[src/rtl/rgb_hsv_classifier_pipe.sv]
// Three-stage RGB -> S/V converter with red/green pixel classifier and per-frame verdict.
// Optional hue output enabled by defining HSV_HUE_OUT_EN.
module rgb_hsv_classifier_pipe #(
  parameter int R_W       = 5,
  parameter int G_W       = 6,
  parameter int B_W       = 5,
  parameter int OUT_W     = 8,
  parameter int CNT_W     = 19,
  parameter int GRN_R_MAX = 120,
  parameter int GRN_G_MIN = 180,
  parameter int GRN_B_MAX = 120,
  parameter int RED_R_MIN = 190,
  parameter int RED_G_MAX = 100,
  parameter int RED_B_MAX = 100,
  parameter int MIN_PIX   = 64
) (
  input  logic             clk,
  input  logic             reset_n,
  input  logic             in_valid,
  input  logic             in_sof,
  input  logic             in_eof,
  input  logic [R_W-1:0]   r_data,
  input  logic [G_W-1:0]   g_data,
  input  logic [B_W-1:0]   b_data,
  output logic             out_valid,
  output logic [1:0]       r_g_decision,
  output logic [OUT_W-1:0] s_data,
  output logic [OUT_W-1:0] v_data,
  output logic             frame_valid,
  output logic [1:0]       frame_decision,
  output logic [CNT_W-1:0] red_cnt,
  output logic [CNT_W-1:0] green_cnt
`ifdef HSV_HUE_OUT_EN
  ,
  output logic [OUT_W-1:0] h_data
`endif
);

  typedef enum logic [1:0] {CLS_RED = 2'd0, CLS_GREEN = 2'd1, CLS_NONE = 2'd2} cls_t;
  typedef enum logic {IDLE, ACCUM} state_t;

  localparam int R_REP = OUT_W / R_W + 1;
  localparam int G_REP = OUT_W / G_W + 1;
  localparam int B_REP = OUT_W / B_W + 1;
  localparam int MW    = 2 * OUT_W;
  localparam int CMP_W = (CNT_W > 32) ? CNT_W : 32;

  localparam logic [OUT_W-1:0] GRN_R_LIM = OUT_W'(GRN_R_MAX);
  localparam logic [OUT_W-1:0] GRN_G_LIM = OUT_W'(GRN_G_MIN);
  localparam logic [OUT_W-1:0] GRN_B_LIM = OUT_W'(GRN_B_MAX);
  localparam logic [OUT_W-1:0] RED_R_LIM = OUT_W'(RED_R_MIN);
  localparam logic [OUT_W-1:0] RED_G_LIM = OUT_W'(RED_G_MAX);
  localparam logic [OUT_W-1:0] RED_B_LIM = OUT_W'(RED_B_MAX);
  localparam logic [CMP_W-1:0] MIN_LIM   = CMP_W'(MIN_PIX);

  // MSB replication: repeat the channel and keep the top OUT_W bits
  logic [R_REP*R_W-1:0] r_rep;
  logic [G_REP*G_W-1:0] g_rep;
  logic [B_REP*B_W-1:0] b_rep;
  assign r_rep = {R_REP{r_data}};
  assign g_rep = {G_REP{g_data}};
  assign b_rep = {B_REP{b_data}};

  // Stage 1
  logic             v1, sof1, eof1;
  logic [OUT_W-1:0] r1, g1, b1;

  always_ff @(posedge clk or negedge reset_n) begin
    if (!reset_n) begin
      v1 <= 1'b0; sof1 <= 1'b0; eof1 <= 1'b0;
      r1 <= '0;   g1 <= '0;     b1 <= '0;
    end else begin
      v1   <= in_valid;
      sof1 <= in_valid & in_sof;
      eof1 <= in_valid & in_eof;
      if (in_valid) begin
        r1 <= r_rep[R_REP*R_W-1 -: OUT_W];
        g1 <= g_rep[G_REP*G_W-1 -: OUT_W];
        b1 <= b_rep[B_REP*B_W-1 -: OUT_W];
      end
    end
  end

  // Stage 2
  logic [OUT_W-1:0] mx1, mn1;
  cls_t             cls1;

  always_comb begin
    mx1 = r1;
    if (g1 > mx1) mx1 = g1;
    if (b1 > mx1) mx1 = b1;
    mn1 = r1;
    if (g1 < mn1) mn1 = g1;
    if (b1 < mn1) mn1 = b1;
    if (r1 <= GRN_R_LIM && g1 >= GRN_G_LIM && b1 <= GRN_B_LIM)
      cls1 = CLS_GREEN;
    else if (r1 >= RED_R_LIM && g1 <= RED_G_LIM && b1 <= RED_B_LIM)
      cls1 = CLS_RED;
    else
      cls1 = CLS_NONE;
  end

  logic             v2, sof2, eof2;
  logic [OUT_W-1:0] mx2, mn2;
  cls_t             cls2;
`ifdef HSV_HUE_OUT_EN
  logic [OUT_W-1:0] r2, g2, b2;
`endif

  always_ff @(posedge clk or negedge reset_n) begin
    if (!reset_n) begin
      v2 <= 1'b0; sof2 <= 1'b0; eof2 <= 1'b0;
      mx2 <= '0;  mn2 <= '0;    cls2 <= CLS_NONE;
`ifdef HSV_HUE_OUT_EN
      r2 <= '0; g2 <= '0; b2 <= '0;
`endif
    end else begin
      v2   <= v1;
      sof2 <= v1 & sof1;
      eof2 <= v1 & eof1;
      if (v1) begin
        mx2  <= mx1;
        mn2  <= mn1;
        cls2 <= cls1;
`ifdef HSV_HUE_OUT_EN
        r2 <= r1; g2 <= g1; b2 <= b1;
`endif
      end
    end
  end

  // Stage 3: saturation divide at full 2*OUT_W precision
  logic [OUT_W-1:0] d2, s2;
  logic [MW-1:0]    s_num, s_den, s_quo;

  always_comb begin
    d2    = mx2 - mn2;
    s_num = MW'(d2) * MW'({OUT_W{1'b1}});
    s_den = (mx2 == '0) ? MW'(1) : MW'(mx2);
    s_quo = s_num / s_den;
    s2    = (mx2 == '0) ? '0 : s_quo[OUT_W-1:0];
  end

`ifdef HSV_HUE_OUT_EN
  localparam int HW = MW + 2;
  localparam logic signed [HW-1:0] K43 = HW'(43);
  logic signed [HW-1:0] h_dif, h_num, h_den, h_quo;
  logic [OUT_W-1:0]     h_base, h2;

  always_comb begin
    if (mx2 == r2) begin
      h_dif  = $signed(HW'(g2)) - $signed(HW'(b2));
      h_base = OUT_W'(0);
    end else if (mx2 == g2) begin
      h_dif  = $signed(HW'(b2)) - $signed(HW'(r2));
      h_base = OUT_W'(85);
    end else begin
      h_dif  = $signed(HW'(r2)) - $signed(HW'(g2));
      h_base = OUT_W'(171);
    end
    h_num = h_dif * K43;
    h_den = (d2 == '0) ? HW'(1) : $signed(HW'(d2));
    h_quo = h_num / h_den;
    h2    = (d2 == '0) ? '0 : h_base + h_quo[OUT_W-1:0];
  end
`endif

  logic sof3, eof3;

  always_ff @(posedge clk or negedge reset_n) begin
    if (!reset_n) begin
      out_valid <= 1'b0; sof3 <= 1'b0; eof3 <= 1'b0;
      r_g_decision <= CLS_NONE;
      s_data <= '0; v_data <= '0;
`ifdef HSV_HUE_OUT_EN
      h_data <= '0;
`endif
    end else begin
      out_valid <= v2;
      sof3      <= v2 & sof2;
      eof3      <= v2 & eof2;
      if (v2) begin
        r_g_decision <= cls2;
        s_data       <= s2;
        v_data       <= mx2;
`ifdef HSV_HUE_OUT_EN
        h_data       <= h2;
`endif
      end
    end
  end

  // Frame accumulation on the output pixel stream
  state_t           state, state_nx;
  logic [CNT_W-1:0] red_acc, grn_acc, red_nx, grn_nx;
  logic             is_red, is_grn, count_en, close;
  logic [CMP_W-1:0] red_w, grn_w;
  cls_t             verdict;

  always_comb begin
    state_nx = state;
    if (out_valid) begin
      if (sof3)
        state_nx = eof3 ? IDLE : ACCUM;
      else if (state == ACCUM && eof3)
        state_nx = IDLE;
    end
  end

  always_comb begin
    is_red   = (r_g_decision == CLS_RED);
    is_grn   = (r_g_decision == CLS_GREEN);
    count_en = out_valid & (sof3 | (state == ACCUM));
    close    = count_en & eof3;
    // sof loads the pixel's own class instead of clearing then adding
    if (sof3) begin
      red_nx = CNT_W'(is_red);
      grn_nx = CNT_W'(is_grn);
    end else begin
      red_nx = (red_acc == '1) ? red_acc : red_acc + CNT_W'(is_red);
      grn_nx = (grn_acc == '1) ? grn_acc : grn_acc + CNT_W'(is_grn);
    end
    red_w = CMP_W'(red_nx);
    grn_w = CMP_W'(grn_nx);
    if (red_w >= MIN_LIM && red_w > grn_w)
      verdict = CLS_RED;
    else if (grn_w >= MIN_LIM && grn_w > red_w)
      verdict = CLS_GREEN;
    else
      verdict = CLS_NONE;
  end

  always_ff @(posedge clk or negedge reset_n) begin
    if (!reset_n) state <= IDLE;
    else          state <= state_nx;
  end

  always_ff @(posedge clk or negedge reset_n) begin
    if (!reset_n) begin
      red_acc <= '0; grn_acc <= '0;
      frame_valid <= 1'b0;
      frame_decision <= CLS_NONE;
      red_cnt <= '0; green_cnt <= '0;
    end else begin
      frame_valid <= close;
      if (count_en) begin
        red_acc <= red_nx;
        grn_acc <= grn_nx;
      end
      if (close) begin
        red_cnt        <= red_nx;
        green_cnt      <= grn_nx;
        frame_decision <= verdict;
      end
    end
  end

endmodule

[config.mk]
export PLATFORM = ihp-sg13g2
export DESIGN_NAME = rgb_hsv_classifier_pipe
export DESIGN_NICKNAME = d
export VERILOG_FILES = /design/src/rtl/rgb_hsv_classifier_pipe.sv
export SDC_FILE = /design/constraint.sdc
export NUM_CORES = 1
export LEC_CHECK = 0
export BUFFER_PORTS_ARGS = -buffer_cell sg13g2_buf_2
export CAP_MARGIN = 30
export CORE_MARGIN = 22
export CORE_UTILIZATION = 39
export CTS_CLUSTER_DIAMETER = 120
export DETAILED_ROUTE_END_ITERATION = 16
export GPL_ROUTABILITY_DRIVEN = 0
export PLACE_DENSITY = 0.63
export SYNTH_ARGS = -nofsm -noshare
export SYNTH_HDL_FRONTEND = slang
export SYNTH_SLANG_ARGS = --single-unit
[constraint.sdc]
create_clock -name clk -period 20.4 [get_ports clk]
set_clock_uncertainty 0.15 [all_clocks]
set_input_delay 4.08 -clock clk [delete_from_list [all_inputs] [get_ports clk]]
set_output_delay 4.08 -clock clk [all_outputs]
set_load 0.005 [all_outputs]
======== After elaboration in Yosys (flattened, before gate mapping) ========
Cells that the tools add are included.
word-level totals
  memories kept ........................... 0
  flip-flop bits (word level) ............. 149
  ROM bits ................................ 0
  input port bits ......................... 21
  bits in writable memories ............... 0
  bits in latches ......................... 0
  output and inout port bits .............. 60
cells by class
  shifts and indexed selects .............. 0
  $lt $le $gt $ge ......................... 14
  $add $sub $neg .......................... 3
  div/mod/pow operators ................... 1
  mux-type cells .......................... 17
  multipliers ............................. 1
  equal/unequal tests ..................... 3
  reductions and logical operators ........ 11
  bitwise operators ....................... 9
operator list
  kind                                                                 count
  2-to-1 mux 19 bit                                                    4
  2-to-1 mux 8 bit                                                     6
  adder 19 x 1 -> 19 bit                                               2
  equality test 19 bit (second input constant)                         2
  greater-or-equal comparator 19 x 7 -> 1 bit (second input constant)  2
  greater-than comparator 19 bit                                       2
  less-or-equal comparator 8 x 7 -> 1 bit (second input constant)      4
  divider 16 x 16 -> 16 bit                                            1
  greater-or-equal comparator 8 bit (second input constant)            2
  greater-than comparator 8 bit                                        2
  < comparator 8 bit                                                   2
  multiplier 8 x 8 -> 16 bit (second input constant)                   1
  AND 1 bit                                                            8
  zero test 8 bit                                                      1
  2-to-1 mux 2 bit                                                     4
  subtractor 8 bit                                                     1
  logical AND 1 bit                                                    7
  2-to-1 mux 1 bit                                                     3
  equality test 2 x 1 -> 1 bit (second input constant)                 1
  zero test 2 bit                                                      1
  AND reduction 2 bit                                                  1
  nonzero test 2 bit                                                   1
  OR 1 bit                                                             1

======== Depth between registers and ports, before layout ========
Gate-level depths: netlist (run 1).
  word-level depth ........................ 8
  depth in mapped cells ................... 145
  mapped depth without buffers ............ 97

======== Worst setup path before layout (run 1) ========
OpenSTA, ideal clock, no wires.
  path type ............................... flip-flop to flip-flop
  from .................................... register mx2[0]
  to ...................................... register s_data[0]
  data arrival time ....................... 14.999 ns
  stages on the path, launching flop included .. 136
  library setup time ...................... 0.138 ns
  required time ........................... 20.112 ns
  path slack .............................. 5.113 ns
  cell sequence ........................... dfrbpq_1 -> buf_16 -> nand2b_2 -> buf_8 -> a221oi_1 -> buf_4 -> buf_16 -> or4_1 -> buf_8 -> o21ai_1 -> a221oi_1 -> buf_4 -> xnor2_1 -> buf_8 -> xnor2_1 -> xnor2_1 -> xnor2_1 -> a21o_2 -> (+100 left out) -> buf_8 -> a21o_2 -> a221oi_1 -> o21ai_1 -> o21ai_1 -> buf_2 -> o21ai_1 -> buf_4 -> a21o_2 -> buf_8 -> a221oi_1 -> or4_1 -> mux2_1 -> o21ai_1 -> o21ai_1 -> a21oi_1 -> or3_1 -> a221oi_1
on the way
  longest elaborated chain between the ends .. 4
  elaborated cells between the ends (all ways) .. 6
  classes of those cells .................. add/sub (1); mul (1); div (1); mux (2); reduce/logical (1)
ends and longest elaborated chain
  what                                                                   RTL line       source
  start, declared                                                        104            logic [OUT_W-1:0] mx2, mn2;
  start signal, assigned                                                 122            mx2 <= mx1;
  subtractor 8 bit / zero test 8 bit (equally long branches)             137, 139, 141
  multiplier 8 x 8 -> 16 bit / 2-to-1 mux 8 bit (equally long branches)  138, 139
  divider 16 x 16 -> 16 bit                                              140            s_quo = s_num / s_den;
  2-to-1 mux 8 bit (*)                                                   141            s2 = (mx2 == '0) ? '0 : s_quo[OUT_W-1:0];
  end signal, assigned                                                   174            s_data <= '0; v_data <= '0;
  end signal, assigned                                                   184            s_data <= s2;
  end, declared                                                          27             output logic [OUT_W-1:0] s_data,
Mark *: on every way between the ends. The rest lies on a longest branch, timed or not.
A chain may end at the register's enable or synchronous reset.

======== Worst setup path after layout (run 1) ========
Same ends and word-level chain as after synthesis.

==> qor.yml, run 1 <==
outcome:
  violations: "max-fanout violations"
  status: "complete, but fails checks"
route:
  wl_per_cell_um: 28.6
  drc: 0
  wl_um: 89700
  via_count: 22100
  ant_nets: 0
  via_per_inst: 7.05
  drtIter0Drc: 1503
  drt_first_pass_iters: 5
timing:
  tns_ns: 0
  drv_fanout: 1
  rsz0062_at_grt: "false"
  whs_ns: 0.105
  slew_headroom_pct: 73.8
  tightestPinTransition_ns: 0.656
  hold_violations: 0
  fin_crit_ns: 18.73
  slew_violations: 0
  final-setup-viol-count: 0
  fin_crit_sh_pct: 91.8
  fmax_mhz: 53.4
floorplan:
  die_w_um: 368
  io_pins: 81
  core_um2: 104000
  rows: 85
  die-height_um: 368
  dieArea_um2: 136000
  tap_cells: 0
  start_util_pct: 39.4
min_path:
  min_path_type: "flip-flop to flip-flop"
worst_setup_path:
  cp_top_family: "compound AO/OA/AOI/OAI gates"
  cp_data_required_time_ns: 20.40
  arrival_ns: 18.73
  critical_path_buf_inv_count: 9
  critPathMaxStageDelay_ns: 0.32
  r2r_slack_ns: 1.67
  end_kind: "flip-flop"
  crit_type: "flip-flop to flip-flop"
  crit_fanout: 8
  crit_top_cell: "o21ai_1"
  start_kind: "flip-flop"
  slowest_stage: "a22oi_1"
placed_design:
  dp_hpwl_um: 72000
  place_inst: 3031
  place_area_um2: 35900
  port_buffers: 80
clock_tree:
  cts.sinks: 141
  cts_max_level: 5
  tritoncts: "done"
  path_clk_slew_ns: 0.02
  clock_latency_ns: 0.30
  cts_buffers: 49
  holdBufCountCts: 0
  cts-root-buf: "buf_16"
  clk_path_buf_depth: 3
layout:
  n_fill_cell: 6917
  register_area_um2: 6910
  final_cell_mix: "o21ai_1, nand2_1, nor2_1"
  fin_area_um2: 38600
  multiInputGateArea_um2: 26100
  final_common_cell: "o21ai_1"
  nNetsFinal: 3148
  finalNonFillerCells: 3138
  num_antenna_cells: 0
  synthToLayoutAreaGrowth_pct: -5.97
  drive_gt1_share_pct: 10.3
synth:
  synth_flop_cell: "dfrbpq_1"
  synth_top_area_share_pct: 16.8
  yosysWarnings: 1
  synth.largest_area_cell: "dfrbpq_1"
  synth_area_um2: 41000
  syn_avg_cell_area_um2: 13.0
  yosys.cell_types.count: 48
  ys_top_cells_by_area: "dfrbpq_1, o21ai_1, buf_8"
  ys_seq_area_share_pct: 16.8
  synthCells: 3168
  syn_nets: 3189
  ys_ff_latch: 141
global_route:
  antenna_found_initial: 0
  grt_max_degree: 17
  grt-ovfl-total: 0
  grt_pass1_vias: 21000
  track_usage_pct: 8.33
  grt_first_pass_wirelength_um: 139000
flow_run:
  cap_violations: 0
==> logic make-up (layout without fill, tap and decap cells) <==
| logic type | after synthesis | in the layout | synth area share, % |
|---|---|---|---|
| XOR/XNOR | 216 | 216 | 7.64 |
| multiplexers | 136 | 136 | 6.11 |
| flip-flops | 141 | 141 | 16.8 |
| AO/OA/AOI/OAI | 854 | 854 | 21.5 |
| buffers and inverters | 544 | 514 | 19.6 |
| AND/OR/NAND/NOR | 1277 | 1277 | 28.2 |
==> synth_stat cells, types with 3 or more instances <==
library cell,count
o21ai_1,338
a21oi_1,242
xor2_1,42
nor2_2,16
or2_1,36
mux2_2,10
and3_2,3
buf_2,51
nand2_2,16
nor3_2,13
inv_4,8
nand3_1,129
or3_1,20
and2_2,6
a21o_1,71
buf_8,119
nor4_1,31
or4_1,19
or3_2,9
nor2_1,272
nand3b_1,17
nor2b_1,28
xnor2_1,174
dfrbpq_1,141
inv_1,87
buf_16,44
a22oi_1,75
a21oi_2,30
a221oi_1,83
mux2_1,125
buf_1,147
nand2b_1,66
nand2_1,308
nand2b_2,4
nand4_1,50
or2_2,18
and2_1,81
buf_4,73
and3_1,26
nor4_2,15
nor3_1,75
and4_1,14
inv_2,15
a21o_2,15
==> path summary, 6_finish.rpt <==
check / startpoint / endpoint / cells after the start
setup / recovery: mx2[0] / s_data[0] / 104
hold / removal: eof2 / eof3 / 1
setup reg to reg: mx2[0] / s_data[0] / 104
hold reg to reg: eof2 / eof3 / 1
max in group asynchronous: reset_n / red_acc[15] / 5
min in group asynchronous: reset_n / eof3 / 2
==> state kept, by name, indices dropped and copies added, names as in the netlist, 2 cells and up <==
name            count
r1                  5
v_data              8
cls2                2
frame_decision      2
red_acc            19
mx2                 8
s_data              8
mn2                 8
r_g_decision        2
g1                  6
green_cnt          19
b1                  5
grn_acc            19
red_cnt            19
==> cell type report <==
cell class | instances | share of cell area, %
clock buffers | 49 | 5.76
clock inverters | 13 | 0.183
inverters | 110 | 1.74
multi-input cells | 2483 | 67.6
flip-flops and latches | 141 | 17.9
repair buffers | 342 | 6.86
==> per-stage QoR <==
step	worst slack, ns	utilization (%)
final	1.67	37.1
after global routing	0.0264	37.1
after CTS	0.802	36.7
after detailed placement	0.889	34.5
after global placement	1.45	34.5
after floorplan	5.11	-
==> layer usage <==
layer | GRT usage (%) | wire length, um | vias up
Metal1 | - | - | 10900
Metal2 | 20.4 | 44200 | 10400
Metal3 | 13.4 | 40200 | 848
Metal4 | 0.202 | 5180 | 26
Metal5 | 0 | 164 | -
==> what timing repair did <==
action                     CTS  global route
setup endpoints to repair    0             2
gates resized for setup      0             1
setup buffers                0            45
hold endpoints to repair     0             0
Power of run 1 is not shown: default switching activity piles up to over one toggle a cycle in this logic, so the estimate is an artifact.
==> inputs of run 2 (changes only) <==
Settings changed: MAX_ROUTING_LAYER from default to Metal4.
==> run 2 against run 1 <==
The run still ends with max-fanout violations unresolved. Register-to-register slack better by 0.08 ns. Final cell count is essentially flat. Non-clock buffer count down 2. Core utilization hardly changed. Sequential cell count unchanged. Routed wire length about the same. Clock-buffer cell count is the same. Via count down 0.38%. First-iteration DRC count is 3.3% higher. Global-route usage grew 3.2 points. Critical path type unchanged.
==> qor.yml, run 2 (synthesis results as in run 1) <==
floorplan:
  rows: 85  # unchanged
  tap_cells: 0  # unchanged
  die_w_um: 368  # unchanged
  core_um2: 104000  # unchanged
  dieArea_um2: 136000  # unchanged
  io_pins: 81  # unchanged
  start_util_pct: 39.4  # unchanged
  die-height_um: 368  # unchanged
placed_design:
  port_buffers: 80  # unchanged
  dp_hpwl_um: 72000  # unchanged
  pre_cts_ws_ns: 0.889  # unchanged
global_route:
  antenna_found_initial: 0  # unchanged
  grt-ovfl-total: 0  # unchanged
  track_usage_pct: 11.5  # +3.2 points
  grt_pass1_vias: 21000  # +0.32%
  grt_first_pass_wirelength_um: 139000  # +0.12%
  grt_max_degree: 17  # unchanged
timing:
  slew_violations: 0  # unchanged
  rsz0062_at_grt: "false"
  drv_fanout: 1  # unchanged
  worst_slack_ns: 1.75  # +0.0824 ns
  hold_violations: 0  # unchanged
  whs_ns: 0.104  # -0.000709 ns
  tns_ns: 0  # unchanged
  fin_crit_ns: 18.65  # -0.0824 ns
  final-setup-viol-count: 0  # unchanged
  fmax_mhz: 53.6  # +0.44%
  tightestPinTransition_ns: 0.665  # +0.00832 ns
  slew_headroom_pct: 73.5  # -0.33 points
  fin_crit_sh_pct: 91.4  # -0.40 points
worst_setup_path:
  critPathMaxStageDelay_ns: 0.32  # about the same
  crit_fanout: 8  # unchanged
  slowest_stage: "a221oi_1"
  crit_top_cell: "o21ai_1"
  start_kind: "flip-flop"
  crit_type: "flip-flop to flip-flop"
  cp_data_required_time_ns: 20.40  # about the same
  arrival_ns: 18.64  # -0.09 ns
  end_kind: "flip-flop"
layout:
  nNetsFinal: 3146  # -0.064%
  final_cell_mix: "o21ai_1, nand2_1, nor2_1"
  num_antenna_cells: 0  # unchanged
  drive_gt1_share_pct: 10.4  # +0.070 points
  synthToLayoutAreaGrowth_pct: -6.00  # about the same
  final_common_cell: "o21ai_1"
outcome:
  violations: "max-fanout violations"
  status: "complete, but fails checks"
clock_tree:
  tritoncts: "done"
  clk_path_buf_depth: 3  # unchanged
  clock_latency_ns: 0.30  # about the same
  cts.sinks: 141  # unchanged
  cts_buffers: 49  # unchanged
  path_clk_slew_ns: 0.02  # about the same
  cts-root-buf: "buf_16"
  holdBufCountCts: 0  # unchanged
  cts_max_level: 5  # unchanged
route:
  via_count: 22000  # -0.38%
  drt_first_pass_iters: 5  # unchanged
  wl_metal3_um: 40200  # about the same
  via_per_inst: 7.03  # -0.32%
  wl_metal4_um: 4620  # -11%
  drc: 0  # unchanged
  wl_metal2_um: 44900  # +1.4%
  drtIter0Drc: 1553  # +3.3%
  wl_um: 89700  # about the same
  wl_per_cell_um: 28.6  # about the same
  ant_nets: 0  # unchanged
flow_run:
  cap_violations: 0  # unchanged
min_path:
  min_path_type: "flip-flop to flip-flop"
## run 2: cell count changes in the layout (fill, tap and decap cells not counted)
cell / before / now
buf_2: 90 / 92
buf_1: 252 / 248
## run 2: area by class of cell
class,count,area [um2]
clock buffers,49,2220
clock inverters,13,70.8
fillers,6921,65500
inverters,110,670
multi-input cells,2483,26100
flip-flops and latches,141,6910
repair buffers,340,2630
## run 2: path summary, 6_finish.rpt
kind / start / endpoint / slack (ns) / cells past startpoint
max: mx2[2] / s_data[0] / 1.75 / 103
min: eof2 / eof3 / 0.10 / 1
max reg2reg: mx2[2] / s_data[0] / 1.75 / 103
min reg2reg: eof2 / eof3 / 0.10 / 1
max in group asynchronous: reset_n / red_acc[15] / 15.13 / 5
min in group asynchronous: reset_n / eof3 / 4.10 / 2
## run 2: per-stage QoR
step           util [%]  instances  area (um2)
5_1_grt            37.1       3136       38600
6_report           37.1       3136       38600
2_1_floorplan         -       3168       41000
4_1_cts            36.7       3093       38200
3_3_place_gp       34.5       3031       35900
3_5_place_dp       34.5       3031       35900
## run 2: worst max-delay path: cells and delay by family (launching register included)
kind            cells  cell delay [ns]
mux                 3             0.64
xor+xnor            9             1.61
simple gates       30             5.40
buf+inv             9             1.66
compound gates     52             8.79
flops               1             0.22
## run 2: routing by layer
layer	vias up	global-route usage, %	share of wire, %
Metal1	10900	-	-
Metal2	10400	20.5	50
Metal3	743	13.4	45
Metal4	0	0.177	5.2
Metal5	-	-	0
## run 2: timing repair
action / in CTS / in global routing
setup buffers: 0 / 43
endpoints found under the setup margin: 0 / 2
resized for setup: 0 / 1
Power of run 2 is left out for the same reason.
==> inputs of run 3 (changes only) <==
Settings changed: CORE_ASPECT_RATIO from default to 1.5, CORE_MARGIN 22 to default.
==> run 3 against run 2 <==
The run still ends with max-fanout violations unresolved. Sequential cell count unchanged. Routed wire length is 4.3% higher. Largest cell class unchanged. Highest routed layer unchanged. Critical endpoint unchanged. First-iteration DRC count grew 28%. Core utilization about the same. Setup slack worse by 0.43 ns. Sequential share of layout area barely moved. Cell area is essentially flat.
==> qor.yml, run 3 (synthesis results as in run 1) <==
outcome:
  status: "complete, but fails checks"
  violations: "max-fanout violations"
placed_design:
  port_buffers: 80  # unchanged
  dp_hpwl_um: 74800  # +3.9%
clock_tree:
  path_clk_slew_ns: 0.03  # about the same
  cts-root-buf: "buf_16"
  cts_max_level: 5  # unchanged
  tritoncts: "done"
  cts.sinks: 141  # unchanged
  cts_buffers: 49  # unchanged
  clk_path_buf_depth: 3  # unchanged
  holdBufCountCts: 0  # unchanged
  clock_latency_ns: 0.31  # about the same
worst_setup_path:
  cp_data_required_time_ns: 20.40  # about the same
  cp-startpoint: "mx2[2]"
  crit_type: "flip-flop to flip-flop"
  crit_fanout: 8  # unchanged
  start_kind: "flip-flop"
  crit_top_cell: "o21ai_1"
  r2r_slack_ns: 1.32  # -0.43 ns
  end_kind: "flip-flop"
  critical_path_buf_inv_count: 10  # +1
  critPathMaxStageDelay_ns: 0.37  # +0.05 ns
  r2r_cells: 105  # +1.9%
  worstSetupEndpoint: "s_data[0]"
  arrival_ns: 19.07  # +0.43 ns
  cp_top_family: "compound AO/OA/AOI/OAI gates"
  slowest_stage: "a221oi_1"
  rr_startpoint: "mx2[2]"
  timing.rr.end: "s_data[0]"
  cp.depth: 105  # +1.9%
global_route:
  track_usage_pct: 12.5  # +1.0 points
  grt_first_pass_wirelength_um: 142000  # +2.1%
  grt_max_degree: 17  # unchanged
  grt_pass1_vias: 20300  # -3.3%
  grt-ovfl-total: 0  # unchanged
  antenna_found_initial: 0  # unchanged
layout:
  post-route-util_pct: 37.1  # about the same
  synthToLayoutAreaGrowth_pct: -6.03  # about the same
  nNetsFinal: 3142  # -0.13%
  final_common_cell: "o21ai_1"
  num_antenna_cells: 0  # unchanged
  drive_gt1_share_pct: 10.3  # -0.083 points
  register_area_um2: 6910  # unchanged
  multiInputGateArea_um2: 26100  # unchanged
  final_cell_mix: "o21ai_1, nand2_1, nor2_1"
  n_fill_cell: 6898  # -0.33%
route:
  ant_nets: 0  # unchanged
  drt_first_pass_iters: 5  # unchanged
  via_count: 22600  # +2.3%
  drc: 0  # unchanged
  wl_metal2_um: 48900  # +9.1%
  via_per_inst: 7.20  # +2.4%
  drtIter0Drc: 1987  # +28%
  wl_metal4_um: 8650  # +87%
  wl_um: 93500  # +4.3%
  wl_per_cell_um: 29.8  # +4.4%
  wl_metal3_um: 35900  # -11%
timing:
  hold_violations: 0  # unchanged
  fmax_mhz: 52.4  # -2.2%
  fin_crit_sh_pct: 93.5  # +2.1 points
  slew_headroom_pct: 71.4  # -2.1 points
  slew_violations: 0  # unchanged
  final-setup-viol-count: 0  # unchanged
  tightestPinTransition_ns: 0.716  # +0.0514 ns
  drv_fanout: 1  # unchanged
  fin_crit_ns: 19.08  # +0.426 ns
floorplan:
  tap_cells: 0  # unchanged
  io_pins: 81  # unchanged
  core_um2: 104000  # -0.12%
  die_w_um: 300  # -19%
  dieArea_um2: 130000  # -4.5%
  start_util_pct: 39.5  # +0.049 points
  die-height_um: 432  # +17%
  rows: 104  # +22%
flow_run:
  cap_violations: 0  # unchanged
min_path:
  min_path_type: "flip-flop to flip-flop"
[run 3: changes by cell type in the layout (fill, tap and decap cells not counted)]
cell,before,now
buf_2,92,87
buf_1,248,247
buf_8,0,1
buf_4,0,1
[run 3: worst min path at each step]
stage	slack, ns	from	depth (start not counted)	to
final	0.11	eof2	1	eof3
after global routing	0.12	sof2	1	sof3
after CTS	0.11	eof2	1	eof3
after detailed placement	0.11	eof2	1	eof3
after global placement	0.10	eof2	1	eof3
after floorplan	0.04	v2	0	out_valid
[run 3: final cells by class]
cell class              instances  share of cell area, %
clock buffers                  49                   5.76
multi-input cells            2483                   67.6
flip-flops and latches        141                   17.9
repair buffers                336                   6.79
clock inverters                13                  0.184
inverters                     110                   1.74
[run 3: worst reg2reg max path, delay by kind of cell (launching register included)]
family                 cells  stage delay, ns
AO/OA/AOI/OAI             45            7.87
multiplexers               4            0.87
AND/OR/NAND/NOR           37            6.38
flip-flops                 1            0.22
buffers and inverters     10            1.64
XOR/XNOR                   9            1.79
[run 3: per-layer routing]
metal | global-route usage [%] | up-vias | part of all wire [%]
Metal1 | - | 10900 | -
Metal4 | 0.624 | 0 | 9.3
Metal2 | 24.6 | 10500 | 52
Metal5 | - | - | 0
Metal3 | 12.4 | 1161 | 38
[run 3: stage by stage]
| stage | TNS (ns) | setup slack, ns | hold slack (ns) | instance area, um2 | std cells |
|---|---|---|---|---|---|
| after floorplan | 0 | 5.11 | 0.0411 | 41000 | 3168 |
| after global placement | 0 | 1.47 | 0.101 | 35900 | 3028 |
| after detailed placement | 0 | 0.778 | 0.105 | 35900 | 3028 |
| after CTS | 0 | 0.740 | 0.105 | 38200 | 3090 |
| after global routing | -0.0322 | -0.0322 | 0.119 | 38600 | 3132 |
| final | 0 | 1.32 | 0.109 | 38600 | 3132 |
[run 3: what timing repair did]
item,CTS,global route
endpoints found under the setup margin,0,2
setup buffers,0,42
gates resized for setup,0,1
Power of run 3 is left out for the same reason.
